$ cat config.mk
export PLATFORM = ihp-sg13g2
export DESIGN_NAME = ppt_burst_scheduler_flat
export DESIGN_NICKNAME = d
export VERILOG_FILES = /design/src/rtl/ppt_pkg.sv /design/src/rtl/ppt_burst_scheduler_if.sv /design/src/rtl/ppt_edge_counter.sv /design/src/rtl/ppt_burst_scheduler.sv /design/src/flat_wrapper.sv
export SDC_FILE = /design/constraint.sdc
export NUM_CORES = 1
export LEC_CHECK = 0
export ABC_AREA = 1
export ABC_CLOCK_PERIOD_IN_PS = 1700
export BUFFER_PORTS_ARGS = -buffer_cell sg13g2_buf_2
export CAP_MARGIN = 20
export CORE_ASPECT_RATIO = 0.6
export CORE_MARGIN = 18
export CORE_UTILIZATION = 39
export DETAILED_ROUTE_END_ITERATION = 10
export PLACE_DENSITY_LB_ADDON = 0.3
export RECOVER_POWER = 25
export SLEW_MARGIN = 10
export SYNTH_ARGS = -nofsm -noshare
export SYNTH_HDL_FRONTEND = slang
export SYNTH_SLANG_ARGS = --single-unit
$ cat constraint.sdc
create_clock -name clk -period 1.7 [get_ports clk]
set_input_delay 0.085 -clock clk [delete_from_list [all_inputs] [get_ports clk]]
set_output_delay 0.085 -clock clk [all_outputs]
set_load 0.05 [all_outputs]
$ cat src/rtl/ppt_pkg.sv
`default_nettype none
// ============================================================================
//  Module   : ppt_pkg
//  Brief    : Shared types and constants for the PPT burst scheduler slice.
//  Revision : 1.0  initial release
// ============================================================================
package ppt_pkg;

    localparam int PULSE_W = 14;

    // Reset config shared with pulse_generator
    localparam logic [PULSE_W-1:0] GEN_PERIOD_RST = 14'd128;
    localparam logic [PULSE_W-1:0] GEN_WIDTH_RST  = 14'd1;

    typedef enum logic [2:0] {
        ST_IDLE     = 3'd0,
        ST_LOAD     = 3'd1,
        ST_FIRE     = 3'd2,
        ST_DRAIN    = 3'd3,
        ST_COOLDOWN = 3'd4
    } state_e;

    function automatic logic cfg_bad(input logic [PULSE_W-1:0] period,
                                     input logic [PULSE_W-1:0] width);
        return (width == '0) || (width >= period);
    endfunction

endpackage
`default_nettype wire

$ cat src/rtl/ppt_burst_scheduler_if.sv
`default_nettype none
// ============================================================================
//  Module   : ppt_burst_scheduler_if
//  Brief    : Burst command channel between host registers and the scheduler.
//  Revision : 1.0  initial release
// ============================================================================
interface ppt_burst_scheduler_if
    import ppt_pkg::*;
#(
    parameter int CNT_W = 16
);
    logic               cfg_valid;
    logic               cfg_ready;
    logic [PULSE_W-1:0] cfg_period;
    logic [PULSE_W-1:0] cfg_width;
    logic [CNT_W-1:0]   cfg_count;
    logic [CNT_W-1:0]   cfg_cooldown;

    modport master (
        output cfg_valid, cfg_period, cfg_width, cfg_count, cfg_cooldown,
        input  cfg_ready
    );

    modport slave (
        input  cfg_valid, cfg_period, cfg_width, cfg_count, cfg_cooldown,
        output cfg_ready
    );
endinterface
`default_nettype wire

$ cat src/rtl/ppt_edge_counter.sv
`default_nettype none
// ============================================================================
//  Module   : ppt_edge_counter
//  Brief    : Counts generator pulse rising edges during FIRE and runs the
//             missing-pulse watchdog.
//  Revision : 1.0  initial release
// ============================================================================
module ppt_edge_counter
    import ppt_pkg::*;
#(
    parameter int CNT_W       = 16,
    parameter int WDOG_MARGIN = 4
)
(
    input  wire logic               clk,
    input  wire logic               rst_n,
    input  wire logic               clear,
    input  wire logic               fire,
    input  wire logic               gen_pulse,
    input  wire logic [PULSE_W-1:0] period,
    output logic                    rise,
    output logic                    wd_timeout,
    output logic [CNT_W-1:0]        pulses_fired
);

    logic               pulse_q;
    logic [PULSE_W:0]   wd_cnt;
    logic [PULSE_W:0]   wd_limit;

    assign rise       = fire & gen_pulse & ~pulse_q;
    // Compare one bit wider than the period so the margin cannot wrap
    assign wd_limit   = {1'b0, period} + (PULSE_W+1)'(WDOG_MARGIN);
    assign wd_timeout = fire & (wd_cnt >= wd_limit);

    always_ff @(posedge clk or negedge rst_n) begin
        if (!rst_n) begin
            pulse_q      <= 1'b0;
            pulses_fired <= '0;
            wd_cnt       <= '0;
        end else begin
            pulse_q <= gen_pulse;

            if (clear)
                pulses_fired <= '0;
            else if (rise && (pulses_fired != '1))
                pulses_fired <= pulses_fired + CNT_W'(1);

            if (!fire || rise)
                wd_cnt <= '0;
            else if (wd_cnt != '1)
                wd_cnt <= wd_cnt + (PULSE_W+1)'(1);
        end
    end

endmodule
`default_nettype wire

$ cat src/rtl/ppt_burst_scheduler.sv
`default_nettype none
// ============================================================================
//  Module   : ppt_burst_scheduler
//  Brief    : Sequences pulse_generator through N-pulse bursts with cooldown,
//             abort, fault lockout and missing-pulse watchdog.
//  Revision : 1.0  initial release
// ============================================================================
module ppt_burst_scheduler
    import ppt_pkg::*;
#(
    parameter int CNT_W       = 16,
    parameter int LOAD_CYC    = 2,
    parameter int WDOG_MARGIN = 4
)
(
    input  wire logic               clk,
    input  wire logic               rst_n,
    ppt_burst_scheduler_if.slave    cfg,
    input  wire logic               abort,
    input  wire logic               fault,
    output logic                    gen_run,
    output logic [PULSE_W-1:0]      gen_period,
    output logic [PULSE_W-1:0]      gen_width,
    input  wire logic               gen_pulse,
    output logic                    busy,
    output logic                    done,
    output logic                    aborted,
    output logic                    wdog_err,
    output logic                    cfg_err,
    output logic [CNT_W-1:0]        pulses_fired
);

    localparam logic [2:0] IDLE     = ST_IDLE;
    localparam logic [2:0] LOAD     = ST_LOAD;
    localparam logic [2:0] FIRE     = ST_FIRE;
    localparam logic [2:0] DRAIN    = ST_DRAIN;
    localparam logic [2:0] COOLDOWN = ST_COOLDOWN;

    localparam int LD_W = (LOAD_CYC > 1) ? $clog2(LOAD_CYC) : 1;

    logic [2:0]       state;
    logic [2:0]       state_nxt;
    logic [CNT_W-1:0] count_q;
    logic [CNT_W-1:0] cool_cnt;
    logic [LD_W-1:0]  load_cnt;

    logic take, bad, accept, stop, final_edge;
    logic rise, wd_timeout;
    logic end_ok, end_abort, end_wdog;

    assign cfg.cfg_ready = (state == IDLE) & ~fault & ~abort;
    assign take          = cfg.cfg_valid & cfg.cfg_ready;
    assign bad           = cfg_bad(cfg.cfg_period, cfg.cfg_width);
    assign accept        = take & ~bad;
    assign stop          = (state != IDLE) & (abort | fault);
    assign final_edge    = rise & ((pulses_fired + CNT_W'(1)) == count_q);

    ppt_edge_counter #(
        .CNT_W       (CNT_W),
        .WDOG_MARGIN (WDOG_MARGIN)
    ) u_edge_counter (
        .clk          (clk),
        .rst_n        (rst_n),
        .clear        (accept),
        .fire         (state == FIRE),
        .gen_pulse    (gen_pulse),
        .period       (gen_period),
        .rise         (rise),
        .wd_timeout   (wd_timeout),
        .pulses_fired (pulses_fired)
    );

    always_comb begin
        state_nxt = state;
        end_ok    = 1'b0;
        end_abort = 1'b0;
        end_wdog  = 1'b0;
        if (stop) begin
            state_nxt = IDLE;
            end_abort = 1'b1;
        end else begin
            case (state)
                IDLE: begin
                    if (accept) begin
                        if (cfg.cfg_count == '0)
                            end_ok = 1'b1;
                        else
                            state_nxt = LOAD;
                    end
                end
                LOAD: begin
                    if (load_cnt == '0)
                        state_nxt = FIRE;
                end
                FIRE: begin
                    if (wd_timeout) begin
                        state_nxt = IDLE;
                        end_wdog  = 1'b1;
                    end else if (final_edge) begin
                        state_nxt = DRAIN;
                    end
                end
                DRAIN: begin
                    // Hold run until the last pulse has fully fallen
                    if (!gen_pulse)
                        state_nxt = COOLDOWN;
                end
                COOLDOWN: begin
                    if (cool_cnt == '0) begin
                        state_nxt = IDLE;
                        end_ok    = 1'b1;
                    end
                end
                default: state_nxt = IDLE;
            endcase
        end
    end

    always_ff @(posedge clk or negedge rst_n) begin
        if (!rst_n) begin
            state      <= IDLE;
            gen_run    <= 1'b0;
            gen_period <= GEN_PERIOD_RST;
            gen_width  <= GEN_WIDTH_RST;
            busy       <= 1'b0;
            done       <= 1'b0;
            aborted    <= 1'b0;
            wdog_err   <= 1'b0;
            cfg_err    <= 1'b0;
            count_q    <= '0;
            cool_cnt   <= '0;
            load_cnt   <= '0;
        end else begin
            state   <= state_nxt;
            gen_run <= (state_nxt == FIRE) || (state_nxt == DRAIN);
            busy    <= (state_nxt != IDLE);
            done    <= end_ok | end_abort | end_wdog;
            cfg_err <= take & bad;

            if (accept) begin
                aborted  <= 1'b0;
                wdog_err <= 1'b0;
            end
            if (end_abort || end_wdog)
                aborted <= 1'b1;
            if (end_wdog)
                wdog_err <= 1'b1;

            // Generator config only moves on accept, while gen_run is low
            if (accept && (cfg.cfg_count != '0)) begin
                gen_period <= cfg.cfg_period;
                gen_width  <= cfg.cfg_width;
                count_q    <= cfg.cfg_count;
                cool_cnt   <= cfg.cfg_cooldown;
                load_cnt   <= LD_W'(LOAD_CYC - 1);
            end else begin
                if ((state == LOAD) && (load_cnt != '0))
                    load_cnt <= load_cnt - LD_W'(1);
                if ((state == COOLDOWN) && (cool_cnt != '0))
                    cool_cnt <= cool_cnt - CNT_W'(1);
            end
        end
    end

endmodule
`default_nettype wire

$ cat src/flat_wrapper.sv
// flat-port wrapper written by rule: the top's interface ports become plain ports
module ppt_burst_scheduler_flat import ppt_pkg::*;
#(
    parameter int CNT_W       = 16,
    parameter int LOAD_CYC    = 2,
    parameter int WDOG_MARGIN = 4
)
  (clk, rst_n, abort, fault, gen_run, gen_period, gen_width, gen_pulse, busy, done, aborted, wdog_err, cfg_err, pulses_fired, cfg_cfg_valid, cfg_cfg_period, cfg_cfg_width, cfg_cfg_count, cfg_cfg_cooldown, cfg_cfg_ready);
  ppt_burst_scheduler_if #(.CNT_W(CNT_W)) cfg_i ();
  input  wire logic clk;
  input  wire logic rst_n;
  input  wire logic abort;
  input  wire logic fault;
  output logic gen_run;
  output logic [PULSE_W-1:0] gen_period;
  output logic [PULSE_W-1:0] gen_width;
  input  wire logic gen_pulse;
  output logic busy;
  output logic done;
  output logic aborted;
  output logic wdog_err;
  output logic cfg_err;
  output logic [CNT_W-1:0] pulses_fired;
  input wire logic [$bits(cfg_i.cfg_valid)-1:0] cfg_cfg_valid;
  input wire logic [$bits(cfg_i.cfg_period)-1:0] cfg_cfg_period;
  input wire logic [$bits(cfg_i.cfg_width)-1:0] cfg_cfg_width;
  input wire logic [$bits(cfg_i.cfg_count)-1:0] cfg_cfg_count;
  input wire logic [$bits(cfg_i.cfg_cooldown)-1:0] cfg_cfg_cooldown;
  output wire logic [$bits(cfg_i.cfg_ready)-1:0] cfg_cfg_ready;
  assign cfg_i.cfg_valid = cfg_cfg_valid;
  assign cfg_i.cfg_period = cfg_cfg_period;
  assign cfg_i.cfg_width = cfg_cfg_width;
  assign cfg_i.cfg_count = cfg_cfg_count;
  assign cfg_i.cfg_cooldown = cfg_cfg_cooldown;
  assign cfg_cfg_ready = cfg_i.cfg_ready;
  ppt_burst_scheduler #(.CNT_W(CNT_W), .LOAD_CYC(LOAD_CYC), .WDOG_MARGIN(WDOG_MARGIN)) u_core (.clk(clk), .rst_n(rst_n), .cfg(cfg_i), .abort(abort), .fault(fault), .gen_run(gen_run), .gen_period(gen_period), .gen_width(gen_width), .gen_pulse(gen_pulse), .busy(busy), .done(done), .aborted(aborted), .wdog_err(wdog_err), .cfg_err(cfg_err), .pulses_fired(pulses_fired));
endmodule
$ cat ihp-sg13g2_excerpts/config.mk
# Some lines of ihp-sg13g2/config.mk
# The design's config.mk overrides what is set with ?=.
export DONT_USE_CELLS += \
sg13g2_lgcp_1 \
sg13g2_sighold \
sg13g2_slgcp_1 \
sg13g2_dfrbp_2
export IO_PLACER_V ?= Metal2
export IO_PLACER_H ?= Metal3
export CORE_MARGIN ?= 17.5
export PLACE_DENSITY ?= 0.65
export MIN_ROUTING_LAYER    ?= Metal2
export MAX_ROUTING_LAYER    ?= Metal5
$ cat ihp-sg13g2_excerpts/tech.lef
# Some lines of ihp-sg13g2/lef/sg13g2_tech.lef
LAYER Metal1
  TYPE ROUTING ;
  DIRECTION HORIZONTAL ;
  PITCH 0.42 ;
  WIDTH 0.16 ;
END Metal1
LAYER Metal2
  TYPE ROUTING ;
  DIRECTION VERTICAL ;
  PITCH 0.48 ;
  WIDTH 0.20 ;
END Metal2
LAYER Metal3
  TYPE ROUTING ;
  DIRECTION HORIZONTAL ;
  PITCH 0.42 ;
  WIDTH 0.20 ;
END Metal3
LAYER Metal4
  TYPE ROUTING ;
  DIRECTION VERTICAL ;
  PITCH 0.48 ;
  WIDTH 0.20 ;
END Metal4
LAYER Metal5
  TYPE ROUTING ;
  DIRECTION HORIZONTAL ;
  PITCH 0.42 ;
  WIDTH 0.20 ;
END Metal5
# Some lines of ihp-sg13g2/lef/sg13g2_stdcell.lef
SITE CoreSite
  CLASS CORE ;
  SIZE 0.48 BY 3.78 ;
END CoreSite
$ cat ihp-sg13g2_excerpts/setRC.tcl
# Some lines of ihp-sg13g2/setRC.tcl
# Resistance in kohm and capacitance in pF, per um of wire. Final timing uses extracted values instead.
set_layer_rc -layer Metal2 -resistance 2.53519E-03 -capacitance 1.69121E-04
set_layer_rc -layer Metal3 -resistance 1.54329E-03 -capacitance 1.82832E-04
set_layer_rc -layer Metal4 -resistance 6.31424E-04 -capacitance 1.66454E-04
set_layer_rc -layer Metal5 -resistance 6.84051E-04 -capacitance 8.57431E-05
set_wire_rc -signal -resistance 2.07259E-03 -capacitance 1.73072E-04
set_wire_rc -clock -resistance 2.48603E-03 -capacitance 1.44812E-04
$ cat ihp-sg13g2_excerpts/cells.lib
/* Excerpt of the cell library that the flow read, with its values unchanged. Cells: for some kinds
   of gate, the type with the most total area after synthesis. It also covers part of the worst
   setup path after layout. Some of that path's arcs have their delay table, with only the index
   points near the path's slews and loads. Everything else is left out. */
/* ihp-sg13g2/lib/sg13g2_stdcell_typ_1p20V_25C.lib */
library (sg13g2_stdcell_typ_1p20V_25C) {
  delay_model : table_lookup;
  capacitive_load_unit (1,pf);
  leakage_power_unit : "1pW";
  time_unit : "1ns";
  voltage_unit : "1V";
  nom_temperature : 25;
  nom_voltage : 1.2;
  operating_conditions (sg13g2_stdcell_typ_1p20V_25C) {
    process : 1;
    temperature : 25;
    voltage : 1.2;
  }
  lu_table_template (TIMING_DELAY_7x7ds1) {
    variable_1 : input_net_transition;
    variable_2 : total_output_net_capacitance;
  }
  cell (sg13g2_a21oi_1) {
    area : 9.072;
    cell_leakage_power : 114.477;
    pin (Y) {
      direction : "output";
      function : "!((A1*A2)+B1)";
    }
    pin (A1) {
      direction : "input";
      capacitance : 0.00301392;
    }
    pin (A2) {
      direction : "input";
      capacitance : 0.00304949;
    }
    pin (B1) {
      direction : "input";
      capacitance : 0.00287829;
    }
  }
  cell (sg13g2_a21oi_2) {
    area : 14.5152;
    pin (Y) {
      direction : "output";
      function : "!((A1*A2)+B1)";
      timing () {
        related_pin : "A1";
        timing_sense : negative_unate;
        timing_type : combinational;
        cell_rise (TIMING_DELAY_7x7ds1) {
          index_1 ("0.0186, 0.0966");
          index_2 ("0.001, 0.0468");
          values ( \
            "0.0426892, 0.17852", \
            "0.0672979, 0.210893" \
          );
        }
      }
    }
    pin (A1) {
      direction : "input";
      capacitance : 0.00581304;
    }
    pin (A2) {
      direction : "input";
      capacitance : 0.00608028;
    }
    pin (B1) {
      direction : "input";
      capacitance : 0.00564011;
    }
  }
  cell (sg13g2_buf_1) {
    area : 7.2576;
    pin (X) {
      direction : "output";
      function : "A";
      timing () {
        related_pin : "A";
        timing_sense : positive_unate;
        timing_type : combinational;
        cell_fall (TIMING_DELAY_7x7ds1) {
          index_1 ("0.0186, 0.0966");
          index_2 ("0.001, 0.0234");
          values ( \
            "0.0526983, 0.107891", \
            "0.0854813, 0.142136" \
          );
        }
      }
    }
    pin (A) {
      direction : "input";
      capacitance : 0.00226339;
    }
  }
  cell (sg13g2_dfrbpq_1) {
    area : 48.9888;
    cell_leakage_power : 510.516;
    pin (Q) {
      direction : "output";
      function : "IQ";
    }
    pin (CLK) {
      direction : "input";
      capacitance : 0.00276968;
    }
    pin (D) {
      direction : "input";
      capacitance : 0.00141962;
    }
    pin (RESET_B) {
      direction : "input";
      capacitance : 0.00508666;
    }
    ff (IQ,IQN) {
      clear : "RESET_B'";
      clocked_on : "CLK";
      next_state : "D";
    }
  }
  cell (sg13g2_dfrbpq_2) {
    area : 50.8032;
    pin (Q) {
      direction : "output";
      function : "IQ";
      timing () {
        related_pin : "CLK";
        timing_sense : non_unate;
        timing_type : rising_edge;
        cell_fall (TIMING_DELAY_7x7ds1) {
          index_1 ("0.0186, 0.0966");
          index_2 ("0.001, 0.0468");
          values ( \
            "0.166796, 0.229169", \
            "0.204373, 0.266674" \
          );
        }
      }
    }
    pin (CLK) {
      direction : "input";
      capacitance : 0.00277906;
    }
    pin (D) {
      direction : "input";
      capacitance : 0.00142328;
    }
    pin (RESET_B) {
      direction : "input";
      capacitance : 0.00513072;
    }
    ff (IQ,IQN) {
      clear : "RESET_B'";
      clocked_on : "CLK";
      next_state : "D";
    }
  }
  cell (sg13g2_inv_1) {
    area : 5.4432;
    cell_leakage_power : 63.0032;
    pin (Y) {
      direction : "output";
      function : "!(A)";
    }
    pin (A) {
      direction : "input";
      capacitance : 0.00286745;
    }
  }
  cell (sg13g2_nand2_1) {
    area : 7.2576;
    cell_leakage_power : 81.2456;
    pin (Y) {
      direction : "output";
      function : "!(A*B)";
    }
    pin (A) {
      direction : "input";
      capacitance : 0.00288593;
    }
    pin (B) {
      direction : "input";
      capacitance : 0.00297812;
    }
  }
  cell (sg13g2_nand2_2) {
    area : 10.8864;
    pin (Y) {
      direction : "output";
      function : "!(A*B)";
      timing () {
        related_pin : "B";
        timing_sense : negative_unate;
        timing_type : combinational;
        cell_fall (TIMING_DELAY_7x7ds1) {
          index_1 ("0.0186, 0.0966, 0.174");
          index_2 ("0.001, 0.0468");
          values ( \
            "0.0335398, 0.133185", \
            "0.0573555, 0.170153", \
            "0.0707263, 0.201703" \
          );
        }
      }
    }
    pin (A) {
      direction : "input";
      capacitance : 0.00559162;
    }
    pin (B) {
      direction : "input";
      capacitance : 0.00571313;
    }
  }
  cell (sg13g2_nor2_1) {
    area : 7.2576;
    cell_leakage_power : 82.9235;
    pin (Y) {
      direction : "output";
      function : "!(A+B)";
    }
    pin (A) {
      direction : "input";
      capacitance : 0.00304068;
    }
    pin (B) {
      direction : "input";
      capacitance : 0.00291906;
    }
  }
  cell (sg13g2_nor2_2) {
    area : 10.8864;
    pin (Y) {
      direction : "output";
      function : "!(A+B)";
      timing () {
        related_pin : "A";
        timing_sense : negative_unate;
        timing_type : combinational;
        cell_rise (TIMING_DELAY_7x7ds1) {
          index_1 ("0.0186, 0.0966");
          index_2 ("0.001, 0.0234");
          values ( \
            "0.0393946, 0.106203", \
            "0.0627281, 0.136898" \
          );
        }
      }
    }
    pin (A) {
      direction : "input";
      capacitance : 0.00580332;
    }
    pin (B) {
      direction : "input";
      capacitance : 0.00560432;
    }
  }
}
---- Yosys cells after proc, flatten, opt, wreduce, memory -nomap -nowiden ----
Index checks and enable logic that the tools add are counted.
cells by class
  bitwise logic cells ..................... 17
  multiplexer cells ....................... 29
  eq/ne operators ......................... 9
  order comparisons ....................... 2
  reductions and logical operators ........ 23
  add/sub/neg operators ................... 5
operators with widths
  kind                   number
  $mux 16                4
  $logic_not 16->1       2
  $reduce_bool 16->1     2
  $mux 15                2
  $mux 3                 8
  $add 16x1->16 const B  1
  $eq 16x16->1           1
  $ne 16x16->1 const B   1
  $sub 16x1->16 const B  1
  $add 14x3->15 const B  1
  $add 15x1->15 const B  1
  $ge 15x15->1           1
  $ne 15x15->1 const B   1
  $pmux 3 s5             1
  $ge 14x14->1           1
  $logic_not 14->1       1
  $mux 1                 13
  $eq 3x2->1 const B     4
  $reduce_bool 2->1      6
  $and 1x1->1            10
  $reduce_bool 3->1      2
  $logic_and 1x1->1      4
  $logic_or 1x1->1       4
  $not 1->1              4
  other kinds (7)        9
storage, ports and cells
  bits in registers ....................... 102
  word-level logic and storage cells ...... 100
  input port bits ......................... 66
  output and inout port bits .............. 51

---- Logic depth before layout (Yosys ltp) ----
  depth in word-level cells ............... 10
  gate-level depth with buffers ........... 22
  depth with buffers taken out ............ 21

---- Modules after synthesis ----
Synthesis repeated with hierarchy kept, for this count alone.
second synthesis, totals
  cell total of the unflattened synthesis .. 744
  area, all modules ....................... 10586.1 um2
by module, submodules not included
  module               area each (um2)  sequential area each (um2)  instances  cells an instance
  ppt_burst_scheduler  6923.0           3380.2                      1          456
  ppt_edge_counter     3663.2           1567.6                      1          288

---- Worst setup path before layout ----
OpenSTA, ideal clock, no wires.
  kind .................................... register to register
  from .................................... register u_core.gen_period[2]
  to ...................................... register u_core.busy
  path buffers ............................ 1
  stages on the path, launching flop included .. 20
  data arrival time ....................... 1.835 ns
  library setup time ...................... 0.117 ns
  period minus slack after synthesis ...... 1.952 ns
  data required time ...................... 1.583 ns
  setup slack ............................. -0.252 ns
  path through ............................ dfrbpq_1 buf_4 nand2_2 nor2_1 nand3_1 nor2_1 nand2_1 nor2b_2 nand3_1 nand2b_1 xor2_1 nor2_1 nor2b_1 nand2_1 nand2_2 a21oi_1 nand2_1 nand2_1 nand2_1 nand2_1
between the ends
  cells in the longest elaborated chain, start to end .. 7
RTL lines
  element                   RTL line                    source
  start: declaration        ppt_burst_scheduler.sv:22   output logic [PULSE_W-1:0] gen_period,
  start signal: assignment  ppt_burst_scheduler.sv:151  gen_period <= cfg.cfg_period;
  $add 14x3->15             ppt_edge_counter.sv:32      assign wd_limit = {1'b0, period} + (PULSE_W+1)'(WDOG_MARGIN);
  $ge 15x15->1              ppt_edge_counter.sv:33      assign wd_timeout = fire & (wd_cnt >= wd_limit);
  $and 1x1->1               ppt_edge_counter.sv:33
  $mux 3                    ppt_burst_scheduler.sv:96   if (wd_timeout) begin
  $pmux 3 s5                ppt_burst_scheduler.sv:82   case (state)
  $mux 3                    ppt_burst_scheduler.sv:78   if (stop) begin
  $reduce_bool 3->1         ppt_burst_scheduler.sv:136  busy <= (state_nxt != IDLE);
  end signal: assignment    ppt_burst_scheduler.sv:136
  end: declaration          ppt_burst_scheduler.sv:25   output logic busy,
No other way between the ends.
A chain may end at the register's enable or synchronous reset.

---- Worst setup path in the final report ----
  from .................................... register u_core.cool_cnt[0]
  to ...................................... register u_core.cool_cnt[3]
between the ends
  cells in the longest elaborated chain, start to end .. 3
  elaborated cells on any way between the ends .. 6
  classes of those cells .................. 1 x add/sub; 2 x mux; 3 x reduce/logical
RTL lines
  element                                                     RTL line                                                source
  start: declaration                                          ppt_burst_scheduler.sv:44                               logic [CNT_W-1:0] cool_cnt;
  start signal: assignment                                    ppt_burst_scheduler.sv:154                              cool_cnt <= cfg.cfg_cooldown;
  start signal: assignment                                    ppt_burst_scheduler.sv:160                              cool_cnt <= cool_cnt - CNT_W'(1);
  $sub 16x1->16 / $reduce_bool 16->1 (equally long branches)  ppt_burst_scheduler.sv:160, ppt_burst_scheduler.sv:159
  $mux 16 / $logic_and 1x1->1 (equally long branches)         ppt_burst_scheduler.sv:159                              if ((state == COOLDOWN) && (cool_cnt != '0))
  $mux 16 / $reduce_bool 2->1 (equally long branches)         n/a
Parallel ways exist; a longest one is shown, timed or not. The select of a mux whose other input is x is not followed.

---- The excerpt's cells in the synthesized netlist ----
cells by type
  cell                           number  area of all instances (um2)
  dfrbpq_1                       101     4947.9
  nand2_1                        118     856.4
  a21oi_1                        66      598.8
  inv_1                          89      484.4
  nor2_1                         65      471.7
  nand2_2                        9       98.0
  nor2_2                         9       98.0
  buf_1                          12      87.1
  types not in the excerpt (23)  210     2339.5
  all cells                      679     9981.7

---- Cell delays on the worst setup path of the routed design ----
Extracted parasitics: loads include the wires, and delays are computed at the effective capacitance, not at the whole load.
start of the path
  kind .................................... register to register
  launch clock arrival .................... 0.2933 ns
arc by arc
  cell      timing arc  transitions   wire delay to the input (ns)  input transition (ns)  fanout  load capacitance (pF)  arc delay (ns)
  dfrbpq_2  CLK -> Q    rise -> fall  0.0000                        0.0302                 2       0.0111                 0.1861
  nor2_2    A -> Y      fall -> rise  0.0002                        0.0306                 2       0.0110                 0.0734
  nand2_2   B -> Y      rise -> fall  0.0001                        0.0628                 2       0.0122                 0.0732
  nor2_2    A -> Y      fall -> rise  0.0002                        0.0502                 2       0.0146                 0.0911
  inv_2     A -> Y      rise -> fall  0.0003                        0.0786                 2       0.0133                 0.0508
  nor2_2    A -> Y      fall -> rise  0.0002                        0.0356                 2       0.0106                 0.0739
  nand2b_2  B -> Y      rise -> fall  0.0001                        0.0638                 2       0.0099                 0.0618
  nor2_2    B -> Y      fall -> rise  0.0001                        0.0480                 2       0.0104                 0.0696
  nand2_2   A -> Y      rise -> fall  0.0001                        0.0628                 2       0.0104                 0.0625
  nor2_2    B -> Y      fall -> rise  0.0001                        0.0485                 2       0.0106                 0.0705
  nand2b_2  B -> Y      rise -> fall  0.0001                        0.0638                 2       0.0098                 0.0613
  nor2_2    B -> Y      fall -> rise  0.0000                        0.0476                 2       0.0105                 0.0698
  nand2b_2  B -> Y      rise -> fall  0.0001                        0.0632                 2       0.0115                 0.0654
  nor2_2    B -> Y      fall -> rise  0.0001                        0.0521                 2       0.0109                 0.0726
  nand2b_2  B -> Y      rise -> fall  0.0001                        0.0654                 2       0.0106                 0.0638
  nor2_2    B -> Y      fall -> rise  0.0001                        0.0499                 2       0.0111                 0.0725
  nand2b_2  B -> Y      rise -> fall  0.0002                        0.0658                 2       0.0123                 0.0682
  nand2_2   A -> Y      fall -> rise  0.0001                        0.0546                 4       0.0208                 0.0624
  buf_8     A -> X      rise -> rise  0.0002                        0.0678                 2       0.0445                 0.0966
  inv_8     A -> Y      rise -> fall  0.0007                        0.0361                 4       0.0395                 0.0321
  buf_1     A -> X      fall -> fall  0.0001                        0.0234                 1       0.0040                 0.0621
  buf_2     A -> X      fall -> fall  0.0000                        0.0225                 1       0.0088                 0.0733
  a21oi_2   A1 -> Y     fall -> rise  0.0001                        0.0263                 1       0.0069                 0.0627
  a22oi_1   B2 -> Y     rise -> fall  0.0001                        0.0560                 1       0.0020                 0.0514
end of the path
  data arrival time ....................... 2.0240 ns
  data required time ...................... 1.8768 ns
  setup slack ............................. -0.1472 ns

==> out/results.txt <==
run status = finished, violations left
violated checks = max-fanout violations, negative setup slack
register bit total from synthesis = 101
Design Power = 0.0105 W
count of buffer and inverter cells on the critical path = 5
per-cell routed wire length = 23.6 microns
hold depth = 4
Die X = 243 microns
sequential cell area = 4970 sq um
Critical Path RT = 1.88 ns
TritonCTS clock tree = built
total wire length after detailed routing = 25.3 mm
max-fanout violation count = 1
portion of the clock cycle consumed by the worst path in the final layout = 1.09
power per cell area = 711 nW/um^2
count of mapped cells out of synthesis = 679
Final HPWL DP = 18.5 mm
largest incremental delay on the critical path = 0.19 ns
number of antenna violations at the first check in global routing = 0
first-pass detailed-route iteration total = 5
Critical Path, Cell by Cell = nor2_2 > nand2_2 > nor2_2 > inv_2 > nor2_2 > nand2b_2 > nor2_2 > nand2_2 > nor2_2 > nand2b_2 > nor2_2 > nand2b_2 > nor2_2 > nand2b_2 > nor2_2 > nand2b_2 > nand2_2 > buf_8 > inv_8 > buf_1 > buf_2 > a21oi_2 > a22oi_1
yosys warns = 1
mean instance size in the synthesized netlist = 14.7 sq um
number of clock sinks = 101
Min-Delay Endpoint = u_core.gen_period[7]
leakage power = 739 nW
wire length of the first global-routing pass = 38.9 mm
H-tree lvl count = 4
post-detailed-route via-to-cell ratio = 5.42
highest attainable clock frequency = 541 MHz
end of the worst register-to-register path = u_core.cool_cnt[3]
Critical Path Fanout Max = 4
global placer's final weighted congestion = 0.495
starting density of the core = 0.401
total nets after synthesis = 745
Worst IR Drop VDD = 0.0125 V
critical path class = register to register
Critical Path Sink Type = register
Crit path arrival time = 2.02 ns
launch instance of the worst min-delay path = cfg_cfg_period[7]
Register-to-Register Path Depth = 23
TritonCTS buffer count = 17
final-layout worst hold slack = 0.0343 ns
floorplan row count = 32
mapped cell area = 9980 sq um
most prevalent standard cell on the critical path = sg13g2_nor2_2
startpoint types = register
area of the core region = 24900 sq um
slack of the critical path = -0.147 ns
setup repair after global routing missed its margin = yes
Final Hold Fails = 0
Max Transition Viols Final = 0
reg-to-reg critical path startpoint = u_core.cool_cnt[0]
setup slack, reg-to-reg = -0.15 ns
maximum number of pins on one net before global-route repair = 17
tap cells = 0
number of buffers on the longest clock path = 2
Filler Cell Count = 1365
Vert. Die Dim = 160 microns
Final Instance Count excl. Fillers = 1071
top library cells by usage in the layout, fill and taps aside = sg13g2_buf_1, sg13g2_buf_2, sg13g2_inv_1
total negative slack for setup checks = -2.25 ns
Period minus WS final = 1.85 ns
CTS clock-pin slew for the worst setup and hold paths = 0.03 ns
leading cell type in the layout, fill and taps excluded = sg13g2_buf_1
Finish-stage setup viols = 31
worst slew margin relative to its limit = 0.851
residual DRC count = 0
DRC marker count from the first detailed-route iteration = 272
net count reported at finish = 1124
Cell variety after synth = 31
clock latency reported for the late side of the worst-skew pair = 0.30 ns
Area growth, synth to finish = 47.5%
Final Skew = 0.00594 ns
area of combinational cells with multiple inputs = 4580 sq um
worst hold path class = primary input to register
Most used DFF post-synth = sg13g2_dfrbpq_1
input/output buffers = 116
Clock Root Buffer = sg13g2_buf_8
total I/O pin count = 117
number of global-route vias before repair = 6167
Max Cap Violations = 0
GRT Util Overall = 0.0859
diodes inserted = 0
post-synthesis sequential area ratio = 0.496
cell total after placement = 918
detailed-route via count = 5800
die area = 38800 sq um
share of cells above drive strength 1 = 0.262
Max stage delay cell, worst path = sg13g2_dfrbpq_2
Worst Tran Pin Value = 0.374 ns
remaining global-route overflow = 0
Top Family by Delay on Critical Path = simple AND/OR/NAND/NOR gates
antenna-violating nets left = 0
-- worst max path at each step --
stage                                    end  cells past startpoint                             startpoint  slack [ns]
after floorplan                  u_core.busy                     18  u_core.u_edge_counter.pulses_fired[0]       -0.09
after global placement           u_core.busy                     16  u_core.u_edge_counter.pulses_fired[2]       -0.12
after detailed placement         u_core.busy                     17  u_core.u_edge_counter.pulses_fired[2]       -0.16
after CTS                    u_core.state[0]                     17  u_core.u_edge_counter.pulses_fired[1]       -0.16
after global routing             u_core.busy                     18  u_core.u_edge_counter.pulses_fired[0]       -0.32
final                     u_core.cool_cnt[3]                     23                     u_core.cool_cnt[0]       -0.15
-- worst min-delay path: stages --
cell and delay, ns:
sg13g2_buf_2 0.06, sg13g2_inv_1 0.06, sg13g2_nand2_1 0.05, sg13g2_o21ai_1 0.04
-- flip-flops by register name (all words and copies together), names as in the netlist --
register,flops
u_core.cool_cnt,16
u_core.aborted,1
u_core.u_edge_counter.wd_cnt,15
u_core.state,3
u_core.count_q,16
u_core.wdog_err,1
u_core.busy,1
u_core.load_cnt,1
u_core.cfg_err,1
u_core.u_edge_counter.pulse_q,1
u_core.u_edge_counter.pulses_fired,16
u_core.gen_period,14
u_core.gen_width,14
u_core.done,1
-- synthesized netlist by cell type (9+ instances only) --
cell type / count / area share
sg13g2_nor2_1: 65 / 0.047
sg13g2_nand2_1: 118 / 0.086
sg13g2_nand2b_1: 16 / 0.015
sg13g2_a21oi_1: 66 / 0.060
sg13g2_nand3_1: 24 / 0.022
sg13g2_mux2_1: 10 / 0.018
sg13g2_buf_1: 12 / 0.0087
sg13g2_a22oi_1: 29 / 0.032
sg13g2_nand2_2: 9 / 0.0098
sg13g2_nand4_1: 9 / 0.0098
sg13g2_nor2_2: 9 / 0.0098
sg13g2_xnor2_1: 20 / 0.029
sg13g2_o21ai_1: 47 / 0.043
sg13g2_dfrbpq_1: 101 / 0.50
sg13g2_inv_1: 89 / 0.049
-- metal layers --
| metal | vias up | track usage | wire length, microns |
|---|---|---|---|
| Metal5 | - | 0 | 0 |
| Metal4 | 0 | 0.00101 | 555 |
| Metal3 | 113 | 0.152 | 12000 |
| Metal2 | 2613 | 0.194 | 12700 |
| Metal1 | 3074 | - | - |
-- cells by family after synthesis --
| kind of cell | count (synthesis) | synth area share |
|---|---|---|
| muxes | 10 | 0.0182 |
| AOI/OAI and AO/OA | 143 | 0.136 |
| xor gates and xnor gates | 28 | 0.0407 |
| and+or+nand+nor | 287 | 0.241 |
| buffers and inverters | 110 | 0.0687 |
| DFF | 101 | 0.496 |
-- final cells by class --
cell class | instances | share of cell area
flip-flops and latches | 101 | 0.337
repair buffers | 379 | 0.258
clock buffers | 21 | 0.0529
inverters | 91 | 0.0360
multi-input cells | 468 | 0.311
clock inverters | 11 | 0.00407
-- power by group --
part | switching (W) | total [W] | internal (W)
Combinational | 0.00207 | 0.00341 | 0.00134
Clock | 0.000741 | 0.00220 | 0.00145
Sequential | 0.000407 | 0.00486 | 0.00445
Total | 0.00322 | 0.0105 | 0.00725
-- stage by stage --
step / cell area [sq um] / worst slack [ns] / util
finish: 14700 / -0.147 / 0.591
global route: 14700 / -0.318 / 0.591
CTS: 14300 / -0.156 / 0.572
detailed placement: 12100 / -0.161 / 0.486
global placement: 12100 / -0.116 / 0.486
floorplan: 10100 / -0.0901 / -
-- repair_timing --
action,4_1_cts,5_1_grt
hold buffers,46,0
pin swaps,13,55
setup buffers,61,31
hold endpoints to repair,46,0
endpoints found under the setup margin,32,92
resized for setup,22,78
(Power assumes the default switching activity.)
